## src/rtl/slot_reel_gen.sv

```systemverilog
// ---------------------------------------------------------------------------
// slot_reel_gen
//
// Upstream stage of the slot machine FSM. Produces three BCD reel digits that
// free-run at individually prescaled rates while the FSM requests a spin, and
// stops them one after another (reel 0, reel 1, reel 2) once the request
// drops. A settled flag tells the FSM when every reel is frozen.
//
// Ports:
//   clk          system clock, rising edge
//   rst          asynchronous active-low reset
//   slotRunning  spin request from the slot FSM (level, sampled every cycle)
//   slotNums     registered reel digits, each 0..9 (slotNums[i] = reel i)
//   spinning     bit i high while reel i is moving this cycle
//   reelsSettled high when all reels are frozen (state IDLE)
//
// Optional feature macro: SLOT_STOP_JITTER_EN
//   When defined, an 8-bit Fibonacci LFSR (taps 8,6,5,4) stretches every stop
//   gap by 0..3 cycles, captured from lfsr[1:0] on entry into each stop state.
//   When undefined, no LFSR exists and each gap is exactly STOP_GAP cycles.
// ---------------------------------------------------------------------------
module slot_reel_gen #(
    parameter int         DIV0      = 3,
    parameter int         DIV1      = 5,
    parameter int         DIV2      = 7,
    parameter int         STOP_GAP  = 4,
    parameter logic [7:0] LFSR_SEED = 8'hA5
) (
    input  logic            clk,
    input  logic            rst,
    input  logic            slotRunning,
    output logic [2:0][3:0] slotNums,
    output logic [2:0]      spinning,
    output logic            reelsSettled
);

    typedef enum logic [1:0] {
        IDLE  = 2'd0,
        SPIN  = 2'd1,
        STOP1 = 2'd2,
        STOP2 = 2'd3
    } state_t;

    // Wide enough for STOP_GAP-1 plus the largest jitter extension of 3.
    localparam int GW = $clog2(STOP_GAP + 4);

    state_t          state;
    state_t          next_state;
    logic [GW-1:0]   gap;
    logic [GW-1:0]   gap_limit;
    logic            gap_done;
    logic            entering_stop;

    assign entering_stop = (next_state != state) &&
                           ((next_state == STOP1) || (next_state == STOP2));

`ifdef SLOT_STOP_JITTER_EN
    logic [7:0] lfsr;
    logic [1:0] jit;

    // Free-running LFSR; it keeps stepping in IDLE so the stop timing depends
    // on how long the machine sat idle, not just on the spin length.
    always_ff @(posedge clk or negedge rst) begin
        if (!rst) begin
            lfsr <= LFSR_SEED;
        end else begin
            lfsr <= {lfsr[6:0], lfsr[7] ^ lfsr[5] ^ lfsr[4] ^ lfsr[3]};
        end
    end

    // Jitter for the gap that is about to start is frozen at the entry edge
    // so the terminal count stays stable for the whole gap.
    always_ff @(posedge clk or negedge rst) begin
        if (!rst) begin
            jit <= 2'd0;
        end else if (entering_stop) begin
            jit <= lfsr[1:0];
        end
    end

    assign gap_limit = GW'(STOP_GAP - 1) + GW'(jit);
`else
    assign gap_limit = GW'(STOP_GAP - 1);
`endif

    assign gap_done = (gap == gap_limit);

    // State register.
    always_ff @(posedge clk or negedge rst) begin
        if (!rst) begin
            state <= IDLE;
        end else begin
            state <= next_state;
        end
    end

    // Next-state logic. A renewed spin request always wins over the gap
    // terminal count so a late re-press is never lost.
    always_comb begin
        next_state = state;
        case (state)
            IDLE:    if (slotRunning) next_state = SPIN;
            SPIN:    if (!slotRunning) next_state = STOP1;
            STOP1: begin
                if (slotRunning)   next_state = SPIN;
                else if (gap_done) next_state = STOP2;
            end
            STOP2: begin
                if (slotRunning)   next_state = SPIN;
                else if (gap_done) next_state = IDLE;
            end
            default: next_state = IDLE;
        endcase
    end

    // Gap counter: cleared on every state change, counts only while stopping.
    always_ff @(posedge clk or negedge rst) begin
        if (!rst) begin
            gap <= '0;
        end else if (next_state != state) begin
            gap <= '0;
        end else if ((state == STOP1) || (state == STOP2)) begin
            gap <= gap + GW'(1);
        end else begin
            gap <= '0;
        end
    end

    // Output decode straight from the state so reset clears it immediately.
    always_comb begin
        spinning = 3'b000;
        case (state)
            SPIN:    spinning = 3'b111;
            STOP1:   spinning = 3'b110;
            STOP2:   spinning = 3'b100;
            default: spinning = 3'b000;
        endcase
    end

    assign reelsSettled = (state == IDLE);

    // One prescaler + mod-10 digit per reel. A frozen reel keeps both its
    // digit and its prescaler phase so a resumed spin continues seamlessly.
    for (genvar i = 0; i < 3; i++) begin : g_reel
        localparam int D  = (i == 0) ? DIV0 : (i == 1) ? DIV1 : DIV2;
        localparam int PW = (D > 1) ? $clog2(D) : 1;

        logic [PW-1:0] pc;
        logic [3:0]    digit;

        always_ff @(posedge clk or negedge rst) begin
            if (!rst) begin
                pc    <= '0;
                digit <= 4'd0;
            end else if (spinning[i]) begin
                if (pc == PW'(D - 1)) begin
                    pc    <= '0;
                    digit <= (digit == 4'd9) ? 4'd0 : digit + 4'd1;
                end else begin
                    pc <= pc + PW'(1);
                end
            end
        end

        assign slotNums[i] = digit;
    end

endmodule

```

## config.mk

```make
export PLATFORM = ihp-sg13g2
export DESIGN_NAME = slot_reel_gen
export DESIGN_NICKNAME = d
export VERILOG_FILES = /design/src/rtl/slot_reel_gen.sv
export SDC_FILE = /design/constraint.sdc
export NUM_CORES = 1
export LEC_CHECK = 0
export ABC_AREA = 1
export BUFFER_PORTS_ARGS = -buffer_cell sg13g2_buf_2
export CORE_MARGIN = 30
export CORE_UTILIZATION = 50
export DETAILED_ROUTE_END_ITERATION = 10
export GPL_TIMING_DRIVEN = 0
export HOLD_SLACK_MARGIN = 0.08
export PLACE_DENSITY = 0.82
export RECOVER_POWER = 50
export SLEW_MARGIN = 20
export SYNTH_ARGS = -nofsm -noshare
export SYNTH_HDL_FRONTEND = slang
export SYNTH_SLANG_ARGS = --single-unit
```

## constraint.sdc

```tcl
create_clock -name clk -period 1.8 [get_ports clk]
set_input_delay 0.36 -clock clk [delete_from_list [all_inputs] [get_ports clk]]
set_output_delay 0.36 -clock clk [all_outputs]
set_load 0.01 [all_outputs]
```

After elaboration in Yosys (flattened, before gate mapping)
Index checks and enable logic that the tools add are counted.
Storage, ports and cells
  output and inout bits: 16
  bits of input ports: 3
  bits in registers: 25
Operators by class
  equal/unequal tests: 11
  add/subtract/negate cells: 7
  multiplexer cells: 16
  reduce and logical (&&, ||, !) cells: 5
Operators with widths (count)
  $mux 2: 7
  $add 4x1->4 const B: 3
  $eq 4x4->1 const B: 3
  $mux 3: 4
  $mux 4: 3
  $add 3x1->3 const B: 3
  $pmux 3 s3: 1
  $pmux 2 s4: 1
  $eq 2x2->1 const B: 3
  $eq 3x3->1 const B: 2
  $reduce_and 2->1: 3
  $eq 3x2->1 const B: 1
  $add 2x1->2 const B: 1
  $eq 2x1->1 const B: 1
  $logic_not 2->1: 1
  $ne 2x2->1: 1
  $logic_or 1x1->1: 1

Longest topological paths before layout
Gate-level depths: netlist (run 1).
  word-level depth: 6
  mapped depth: 8

Worst setup path after synthesis (run 1)
Ideal clock, no wire load.
  path type: register to register
  from: reg state[0]
  to: reg g_reel[1].digit[2]
  required time: 1.674 ns
  path buffers: 0
  arrival time: 0.792 ns
  path slack: 0.882 ns
  stages on the path, launching flop included: 5
  path through: dfrbpq_1 xor2_1 nand2_1 nor2_1 xnor2_1
Between the ends
  word-level cells in the longest chain between the ends: 3
  elaborated cells between the ends (all ways): 5
  those cells by class: eq/ne (3); mux (1); reduce/logical (1)
Ends and longest elaborated chain
  start: declaration: RTL line 47  | state_t state;
  start signal: assignment: RTL line 93  | state <= next_state;
  $eq 2x2->1 or $eq 2x1->1 (tied branches): RTL line 132  | case (state)
  $pmux 3 s3 *: RTL line 132
  net spinning[1]: RTL line 33  | output logic [2:0] spinning,
  $reduce_and 2->1 (no source line) *
  end signal: assignment: RTL line 158  | digit <= (digit == 4'd9) ? 4'd0 : digit + 4'd1;
  end: declaration: RTL line 149  | logic [3:0] digit;
Mark *: on every way through the listed nets, which the timed path passes. The rest lies on a longest branch.
A chain may end at the register's enable or synchronous reset.

Worst setup path in the final report (run 1)
  from: reg state[0]
  to: out spinning[1]
Between the ends
  word-level cells in the longest chain between the ends: 2
  elaborated cells between the ends (all ways): 4
  those cells by class: eq/ne (3); mux (1)
Ends and longest elaborated chain (RTL line)
  $eq 2x2->1 or $eq 2x1->1 (tied branches): 132
  $pmux 3 s3 *: 132
  end: declaration: 33
Mark *: on every way between the ends. The rest lies on a longest branch, timed or not.

==> summary.txt, run 1 <==
Route
  – WL/cell: roughly 21 microns
  – Final WL: roughly 3600 microns
  – 1st-iter DRT viols: 28
  – Detail Route Antenna Nets: 0
  – DRC viols: 0
  – Via count: roughly 940
  – Drt first pass iters: 4
  – Via-per-instance ratio: 5.56

Run
  – Max Cap Violations: 0

Yosys
  – Yosys warning count: 1
  – Sequential area share after synthesis: 0.567
  – Syn_nets: roughly 140
  – Gate Count Post-Synth: ~140
  – Syn Std Cell Area: roughly 2200 sq um
  – Largest family of logic cells by synthesized area: simple AND/OR/NAND/NOR gates
  – Synth Register Bits: 25
  – Synth unique cells: 18
  – XOR/XNOR share of the synthesized area: 0.0605
  – Post-Syn Area per Cell: approximately 16 sq um
  – Compound-Gate Fraction of Synth Area: 0.0731
  – Simple-gate share of the synthesized area: 0.231
  – Post-synthesis mux area share: 0

Critical path
  – WP data arrival: just under 0.9 ns
  – Worst Setup End Kind: output port
  – Critical-path top delay cell: dfrbpq_1
  – CP startpoint: state[0]
  – Max Fanout on Critical Path: 6
  – RR Endpoint: g_reel[0].digit[2]
  – Critical path launch point type: register
  – R2R Setup Slk: 0.66 ns
  – Crit Path Category: reg -> out
  – Worst path buffer plus inverter count: 1
  – Crit path largest cell delay: ~0.27 ns
  – Critical path's top delay family: flip-flops
  – Critical Path RT: approximately 1.4 ns
  – FF-to-FF Start: state[0]
  – Crit-path cells: xor2_1, buf_2
  – Cells on worst reg2reg path: 5

Placed design
  – IO Port Bufs: 18
  – Final GP Congestion: approximately 0.51
  – Post-Place Cells: 161
  – Cell Area, Placed: 2360 sq um
  – Post-DP HPWL: about 2900 microns

Die
  – Cell Rows: 17
  – Initial Util: 0.515
  – Core Footprint: about 4200 sq um
  – Die height: approximately 130 microns
  – # Taps: 0
  – Full die area: approximately 16,000 sq um
  – I/O pin count: 19
  – Chip Width: between 100 and 150 microns

Clocking
  – Clock transition at the registers of the reported paths: ~0.08 ns
  – Post-CTS Hold Fix Bufs: 0
  – Post-CTS Setup Inserts: 0
  – Post-CTS resize count: 0
  – Clock Tree Buf Depth: 2
  – Worst-skew pair later-pin latency: around 0.21 ns
  – Total CTS buffers: 5
  – CTS tree: done
  – Root Buffer: buf_2
  – H-tree lvl count: 2
  – CTS sink count: 25

STA
  – Minimum clock period: about 1.2 ns
  – Setup TNS after final layout: 0 ns
  – Slew @ Worst Pin: approximately 0.25 ns
  – RSZ-0062 raised after global routing: no
  – Fmax: 808 MHz
  – Final Max Slew Viols: 0
  – Final period util: 0.688
  – Final Hold Fails: 0
  – Endpoints failing setup: 0
  – Max-fanout violation count: 0
  – Clock Skews: between 0.005 and 0.006 ns
  – Relative slew margins: 0.901

Pwr
  – Pleak: between 100 and 150 nW
  – Peak supply drop: approximately 3800 uV
  – Pwr per Cell Area: between 700 and 800 nW/um^2

Min path
  – Hold path startpoint: slotRunning
  – Worst hold path type: in -> reg
  – Hold Crit Endpoint: state[1]
  – Hold path depth: 2

Status
  – Status: finished clean

Finish
  – Util after Layout: 0.576
  – Final cell count without fillers: around 170
  – Share of cells above drive strength 1: 0.148
  – Final Cell Area: 2420 sq um
  – # nets final: 171
  – Commonest non-fill, non-tap cell in the layout: inv_1
  – ANT cells: 0
  – Synthesis-to-layout area growth: 11.9%
  – Most frequent cells in the layout: 28 x inv_1, 25 x dfrbpq_1, 23 x nand2_1, 23 x buf_2, 18 x nor2_1

Global routing
  – Initial antenna violation count: 0
  – Largest net degree at the start of global routing: 9
  – Gr ovfl total: 0
  – Vias in the first global route: roughly 960
  – First-pass GRT wire length: between 5000 and 6000 microns
  – Total GRT Usage: 0.0328
[kinds of logic (layout without fill, tap and decap cells)]
| logic type | count (synthesis) | after routing |
|---|---|---|
| AND/OR/NAND/NOR | 61 | 61 |
| XOR/XNOR | 9 | 9 |
| flip-flops | 25 | 25 |
| buffers and inverters | 26 | 57 |
| AO/OA/AOI/OAI | 17 | 17 |
[worst max-delay path by stage]
stage | to | slack [ns] | cells past startpoint
final | spinning[1] | 0.56 | 2
after detailed placement | spinning[1] | 0.78 | 2
after floorplan | g_reel[1].digit[2] | 0.88 | 4
after global routing | spinning[1] | 0.46 | 2
after global placement | spinning[1] | 0.80 | 2
after CTS | spinning[1] | 0.53 | 2
[flip-flops by register name, summed over array words and instances, names as in the netlist]
register / count
gap: 3
g_reel.digit: 12
state: 2
g_reel.pc: 8
[layout make-up]
cell class	count	area [sq um]
clock buffer	5	45.4
clock inverter	3	16.3
fill	231	1780
inverter	26	147
multi-input combinational	87	784
sequential	25	1220
timing repair buffer	23	200
[where the power goes]
group	internal (mW)	switching, mW
clock network	0.0608	0.115
logic	0.182	0.244
registers	1.01	0.0987
total	1.25	0.457
[synthesized netlist by cell type]
library cell  count  area share
dfrbpq_1         25        0.57
inv_1            25       0.063
nand2_1          23       0.077
nor2_1           17       0.057
nand3_1          10       0.042
o21ai_1           9       0.038
a21oi_1           7       0.029
xnor2_1           5       0.034
nor3_1            4       0.017
xor2_1            4       0.027
nor2b_1           2      0.0084
a21o_1            1      0.0059
inv_4             1      0.0050
nand3b_1          1      0.0059
nand4_1           1      0.0050
nor2_2            1      0.0050
nor3_2            1      0.0076
or3_1             1      0.0059
[stage by stage]
step                setup slack [ns]  power, mW  hold slack [ns]
CTS                            0.525       1.73            0.260
global placement               0.804       1.51            0.256
floorplan                      0.882       1.38            0.245
finish                         0.562       1.71            0.269
global route                   0.460       1.80            0.246
detailed placement             0.778       1.56            0.261
[routing by layer]
metal	vias up	routed length, microns	global-route usage
Metal1	515	-	-
Metal2	411	2060	0.0882
Metal3	13	1480	0.0477
Metal4	0	49	0
Metal5	-	0	0
No activity file was read; power rests on OpenSTA's default activity.
==> run 2: changes to the inputs <==
==> constraint.sdc (replaced) <==
create_clock -name clk -period 1.2 [get_ports clk]
set_input_delay 0.24 -clock clk [delete_from_list [all_inputs] [get_ports clk]]
set_output_delay 0.24 -clock clk [all_outputs]
set_load 0.01 [all_outputs]
==> summary.txt, run 2 (synthesized netlist as in run 1, its figures left out) <==
Critical path
  – Crit Path Category: reg -> out
  – Worst Setup End Kind: output port
  – Critical path launch point type: register
  – WP data arrival: 0.87 ns (about the same)
  – Critical Path RT: 0.96 ns (-0.48 ns)
  – Max Fanout on Critical Path: 5 (-1)

Run
  – Max Cap Violations: 0 (unchanged)

Clocking
  – CTS tree: done
  – Total CTS buffers: 5 (unchanged)
  – Clock transition at the registers of the reported paths: 0.07 ns (about the same)
  – CTS sink count: 25 (unchanged)
  – H-tree lvl count: 2 (unchanged)
  – Clock Tree Buf Depth: 2 (unchanged)
  – Worst-skew pair later-pin latency: 0.21 ns (about the same)
  – Root Buffer: buf_2

Finish
  – Fillcell total: 228 (-1.3%)
  – Most frequent cells in the layout: 28 x inv_1, 25 x dfrbpq_1, 23 x nand2_1
  – Flip-flop count of the largest register after layout: 12 (unchanged)
  – # nets final: 174 (+1.8%)
  – Commonest non-fill, non-tap cell in the layout: inv_1
  – Largest registers: g_reel.digit: 12 flops, g_reel.pc: 8 flops, gap: 3 flops
  – Share of cells above drive strength 1: 0.140 (-0.00839)
  – Synthesis-to-layout area growth: 13.0%
  – ANT cells: 0 (unchanged)
  – Top reg by flops: g_reel.digit

STA
  – RSZ-0062 raised after global routing: no
  – Relative slew margins: 0.909 (+0.00853)
  – Fmax: between 900 and 1000 MHz
  – Final hold slack: 0.149 ns (-0.120 ns)
  – Slew @ Worst Pin: 0.227 ns (-0.0214 ns)
  – Endpoints failing setup: 0 (unchanged)
  – Final Hold Fails: 0 (unchanged)
  – Minimum clock period: around 1.1 ns
  – Final period util: 0.921
  – Final worst slack: 0.0945 ns (-0.468 ns)
  – Setup TNS after final layout: 0 ns (unchanged)
  – Clock Skews: 0.00425 ns (-0.00101 ns)
  – Final Max Slew Viols: 0 (unchanged)
  – Max-fanout violation count: 0 (unchanged)

Placed design
  – Placement Setup Slack: 0.205 ns (-0.573 ns)
  – Final GP Congestion: 0.508 (unchanged)
  – IO Port Bufs: 18 (unchanged)
  – Post-DP HPWL: 2900 microns (unchanged)

Route
  – Via count: 941 (+0.21%)
  – 1st-iter DRT viols: 27 (-3.6%)
  – DRC viols: 0 (unchanged)
  – Final WL: 3620 microns (+0.47%)
  – Via-per-instance ratio: 5.47 (-1.5%)
  – WL/cell: 21.0 microns (-1.3%)
  – Detail Route Antenna Nets: 0 (unchanged)
  – Drt first pass iters: 4 (unchanged)

Die
  – Initial Util: 0.515 (unchanged)
  – Chip Width: 126 microns (unchanged)
  – Core Footprint: 4190 sq um (unchanged)
  – Full die area: 15,800 sq um (unchanged)
  – I/O pin count: 19 (unchanged)
  – # Taps: 0 (unchanged)
  – Die height: 126 microns (unchanged)
  – Cell Rows: 17 (unchanged)

Status
  – Status: finished clean

Global routing
  – Initial antenna violation count: 0 (unchanged)
  – Total GRT Usage: 0.0328 (unchanged)
  – First-pass GRT wire length: 5740 microns (unchanged)
  – Vias in the first global route: 955 (unchanged)
  – Gr ovfl total: 0 (unchanged)
  – Largest net degree at the start of global routing: 9 (unchanged)

Pwr
  – Pwr per Cell Area: 1050 nW/um^2 (+49%)
  – Pleak: 120 nW (-0.77%)
  – Peak supply drop: 5770 uV (+50%)

Min path
  – Worst hold path type: in -> reg
==> run 2: cell count changes in the layout (fill, tap and decap cells not counted) <==
cell	before	now
nor2_1	18	16
buf_2	23	20
buf_1	5	11
nor2_2	0	2
==> run 2: final timing paths <==
path	from	to	slack, ns	cells after the start
setup / recovery	state[0]	spinning[1]	0.09	2
hold / removal	slotRunning	state[1]	0.15	2
setup reg to reg	state[0]	g_reel[1].digit[2]	0.14	5
hold reg to reg	gap[0]	gap[0]	0.28	1
max in group asynchronous	rst	state[0]	0.62	3
min in group asynchronous	rst	g_reel[1].pc[1]	0.45	3
==> run 2: per-stage QoR <==
step | power [mW] | util | cells | instance area (sq um)
after floorplan | 2.07 | - | 138 | 2160
after global placement | 2.27 | 0.554 | 156 | 2320
after detailed placement | 2.34 | 0.562 | 161 | 2360
after CTS | 2.60 | 0.577 | 169 | 2420
after global routing | 2.71 | 0.582 | 172 | 2440
final | 2.57 | 0.582 | 172 | 2440
==> run 2: cell type report <==
| cell class | count | area, sq um | area share |
|---|---|---|---|
| timing repair buffer | 26 | 216 | 0.0885 |
| inverter | 26 | 147 | 0.0602 |
| clock buffer | 5 | 45.4 | 0.0186 |
| clock inverter | 3 | 16.3 | 0.00669 |
| sequential | 25 | 1220 | 0.502 |
| multi-input combinational | 87 | 791 | 0.324 |
==> run 2: power breakdown <==
part	total (mW)	internal (mW)	switching, mW
Combinational	0.640	0.271	0.369
Clock	0.266	0.0913	0.175
Sequential	1.66	1.52	0.148
Total	2.57	1.88	0.691
==> run 2: what timing repair did <==
item | CTS | global route
setup buffers | 0 | 3
endpoints found under the setup margin | 0 | 1
resized for setup | 0 | 1
hold endpoints to repair | 0 | 0
hold buffers | 0 | 0
==> run 2: per-layer routing <==
layer / track usage / wire length, microns / vias up / share of wire
Metal3: 0.0477 / 1470 / 12 / 0.41
Metal5: 0 / 0 / - / 0
Metal4: 0 / 39 / 0 / 0.011
Metal1: - / - / 520 / -
Metal2: 0.0882 / 2110 / 409 / 0.58
==> run 2: worst max-delay path, cell delays in order, from the launching register on <==
cell      delay [ns]
dfrbpq_1        0.28
xor2_1          0.24
buf_2           0.14
==> run 3: changes to the inputs <==
--- a/config.mk
+++ b/config.mk
@@ -9,9 +9,9 @@
 export BUFFER_PORTS_ARGS = -buffer_cell sg13g2_buf_2
 export CORE_MARGIN = 30
 export CORE_UTILIZATION = 50
+export CTS_BUF_LIST = sg13g2_buf_8
 export DETAILED_ROUTE_END_ITERATION = 10
 export GPL_TIMING_DRIVEN = 0
-export HOLD_SLACK_MARGIN = 0.08
 export PLACE_DENSITY = 0.82
 export RECOVER_POWER = 50
 export SLEW_MARGIN = 20
==> summary.txt, run 3 (synthesized netlist as in run 1, its figures left out) <==
Pwr
  – Pwr per Cell Area: 1140 nW/um^2 (+7.9%)
  – Pleak: 118 nW (-1.6%)
  – Peak supply drop: 5000 uV (-13%)

Clocking
  – Clock Tree Buf Depth: 2 (unchanged)
  – CTS tree: done
  – H-tree lvl count: 2 (unchanged)
  – Clock transition at the registers of the reported paths: 0.03 ns (-0.04 ns)
  – Root Buffer: buf_8
  – CTS sink count: 25 (unchanged)
  – Worst-skew pair later-pin latency: 0.14 ns (-0.07 ns)
  – Post-CTS Setup Inserts: 0 (unchanged)
  – Total CTS buffers: 5 (unchanged)
  – Post-CTS resize count: 0 (unchanged)
  – Post-CTS Hold Fix Bufs: 0 (unchanged)

STA
  – Clock Skews: 0.00160 ns (-0.00265 ns)
  – Relative slew margins: 0.902 (-0.00775)
  – Endpoints failing setup: 0 (unchanged)
  – Max-fanout violation count: 0 (unchanged)
  – RSZ-0062 raised after global routing: no
  – Final hold slack: 0.225 ns (+0.0756 ns)
  – Setup TNS after final layout: 0 ns (unchanged)
  – Final period util: 0.876 (-0.0454)
  – Final Max Slew Viols: 0 (unchanged)
  – Minimum clock period: 1.05 ns (-0.0545 ns)
  – Slew @ Worst Pin: 0.246 ns (+0.0194 ns)
  – Fmax: 951 MHz (+5.2%)
  – Final Hold Fails: 0 (unchanged)

Finish
  – Synthesis-to-layout area growth: 15.0%
  – Util after Layout: 0.592 (+0.0104)
  – Most frequent cells in the layout: 28 x inv_1, 25 x dfrbpq_1, 23 x nand2_1
  – Share of cells above drive strength 1: 0.124 (-0.0153)
  – # nets final: 171 (-1.7%)
  – Commonest non-fill, non-tap cell in the layout: inv_1
  – Final Cell Area: 2480 sq um (+1.8%)
  – Top reg by flops: g_reel.digit
  – Flip-flop count of the largest register after layout: 12 (unchanged)
  – Largest registers: g_reel.digit: 12 flops, g_reel.pc: 8 flops, gap: 3 flops
  – Final cell count without fillers: 169 (-1.7%)
  – ANT cells: 0 (unchanged)

Global routing
  – Vias in the first global route: 953 (-0.21%)
  – First-pass GRT wire length: 5740 microns (unchanged)
  – Total GRT Usage: 0.0325 (-0.000320)
  – Global Route Metal4 Usage: 0 (unchanged)
  – Largest net degree at the start of global routing: 9 (unchanged)
  – Initial antenna violation count: 0 (unchanged)
  – Metal3 Track Usage GR: 0.0473 (-0.000450)
  – GR peak layer: Metal2
  – Metal2 GRT Util: 0.0874 (-0.000880)
  – Gr ovfl total: 0 (unchanged)

Die
  – # Taps: 0 (unchanged)
  – Chip Width: 126 microns (unchanged)
  – Die height: 126 microns (unchanged)
  – Full die area: 15,800 sq um (unchanged)
  – Initial Util: 0.515 (unchanged)
  – Cell Rows: 17 (unchanged)
  – Core Footprint: 4190 sq um (unchanged)
  – I/O pin count: 19 (unchanged)

Critical path
  – R2R Setup Slk: 0.20 ns (+0.06 ns)
  – CP startpoint: state[0]
  – Max Fanout on Critical Path: 6 (+1)
  – FF-to-FF Start: state[0]
  – WP data arrival: 0.81 ns (-0.06 ns)
  – Crit-path cells: xor2_1, buf_2
  – RR Endpoint: g_reel[1].digit[2]
  – Critical Path RT: 0.96 ns (about the same)
  – Cells on worst reg2reg path: 4 (-1)
  – Worst Setup End Kind: output port
  – Critical path launch point type: register
  – Crit Path Category: reg -> out
  – Critical-path top delay cell: xor2_1
  – Crit path largest cell delay: 0.27 ns (about the same)
  – Critical path's top delay family: XOR/XNOR gates
  – Worst path buffer plus inverter count: 1 (unchanged)

Status
  – Status: finished clean

Route
  – Via-per-instance ratio: 5.53 (+1.0%)
  – Final WL: 3590 microns (-0.72%)
  – Via count: 934 (-0.74%)
  – DRC viols: 0 (unchanged)
  – Drt first pass iters: 4 (unchanged)
  – 1st-iter DRT viols: 38 (+41%)
  – WL/cell: 21.2 microns (+1.0%)
  – Detail Route Antenna Nets: 0 (unchanged)

Placed design
  – Post-Place Cells: 161 (unchanged)
  – Cell Area, Placed: 2360 sq um (unchanged)
  – IO Port Bufs: 18 (unchanged)
  – Final GP Congestion: 0.508 (unchanged)
  – Post-DP HPWL: 2900 microns (unchanged)

Min path
  – Hold path startpoint: slotRunning
  – Hold path depth: 2 (unchanged)
  – Worst hold path type: in -> reg
  – Hold Crit Endpoint: state[1]

Run
  – Max Cap Violations: 0 (unchanged)
-- run 3: changes by cell type in the layout (fill, tap and decap cells not counted) --
cell    delta
nor2_2     -1
buf_8      +5
nor2_1     +1
buf_2      -7
buf_1      -1
-- run 3: report_power, final --
group	total [mW]	internal, mW	switching, mW
combinational	0.630	0.262	0.368
clock	0.515	0.315	0.200
sequential	1.68	1.53	0.147
-- run 3: layer usage --
layer / part of all wire / wire length (microns) / vias up
Metal5: 0 / 0 / -
Metal4: 0.0070 / 25 / 0
Metal3: 0.40 / 1440 / 8
Metal2: 0.59 / 2120 / 410
Metal1: - / - / 516
-- run 3: cell type report --
class,instances,area [sq um]
Clock buffer,5,118
Clock inverter,3,16.3
Timing Repair Buffer,23,191
Fill cell,229,1710
Sequential cell,25,1220
Inverter,26,147
Multi-Input combinational cell,87,787
-- run 3: how the worst max path moves through the flow --
stage / end / slack (ns) / cells after the start
after CTS: spinning[1] / 0.13 / 2
after floorplan: g_reel[1].digit[2] / 0.28 / 4
after global placement: g_reel[0].digit[2] / 0.24 / 5
after global routing: g_reel[0].digit[2] / 0.09 / 5
after detailed placement: g_reel[1].digit[2] / 0.21 / 4
final: spinning[1] / 0.15 / 2
-- run 3: stage by stage --
stage / worst slack [ns] / total power [mW]
finish: 0.149 / 2.82
global route: 0.0852 / 2.97
CTS: 0.130 / 2.87
detailed placement: 0.205 / 2.34
global placement: 0.236 / 2.27
floorplan: 0.282 / 2.07
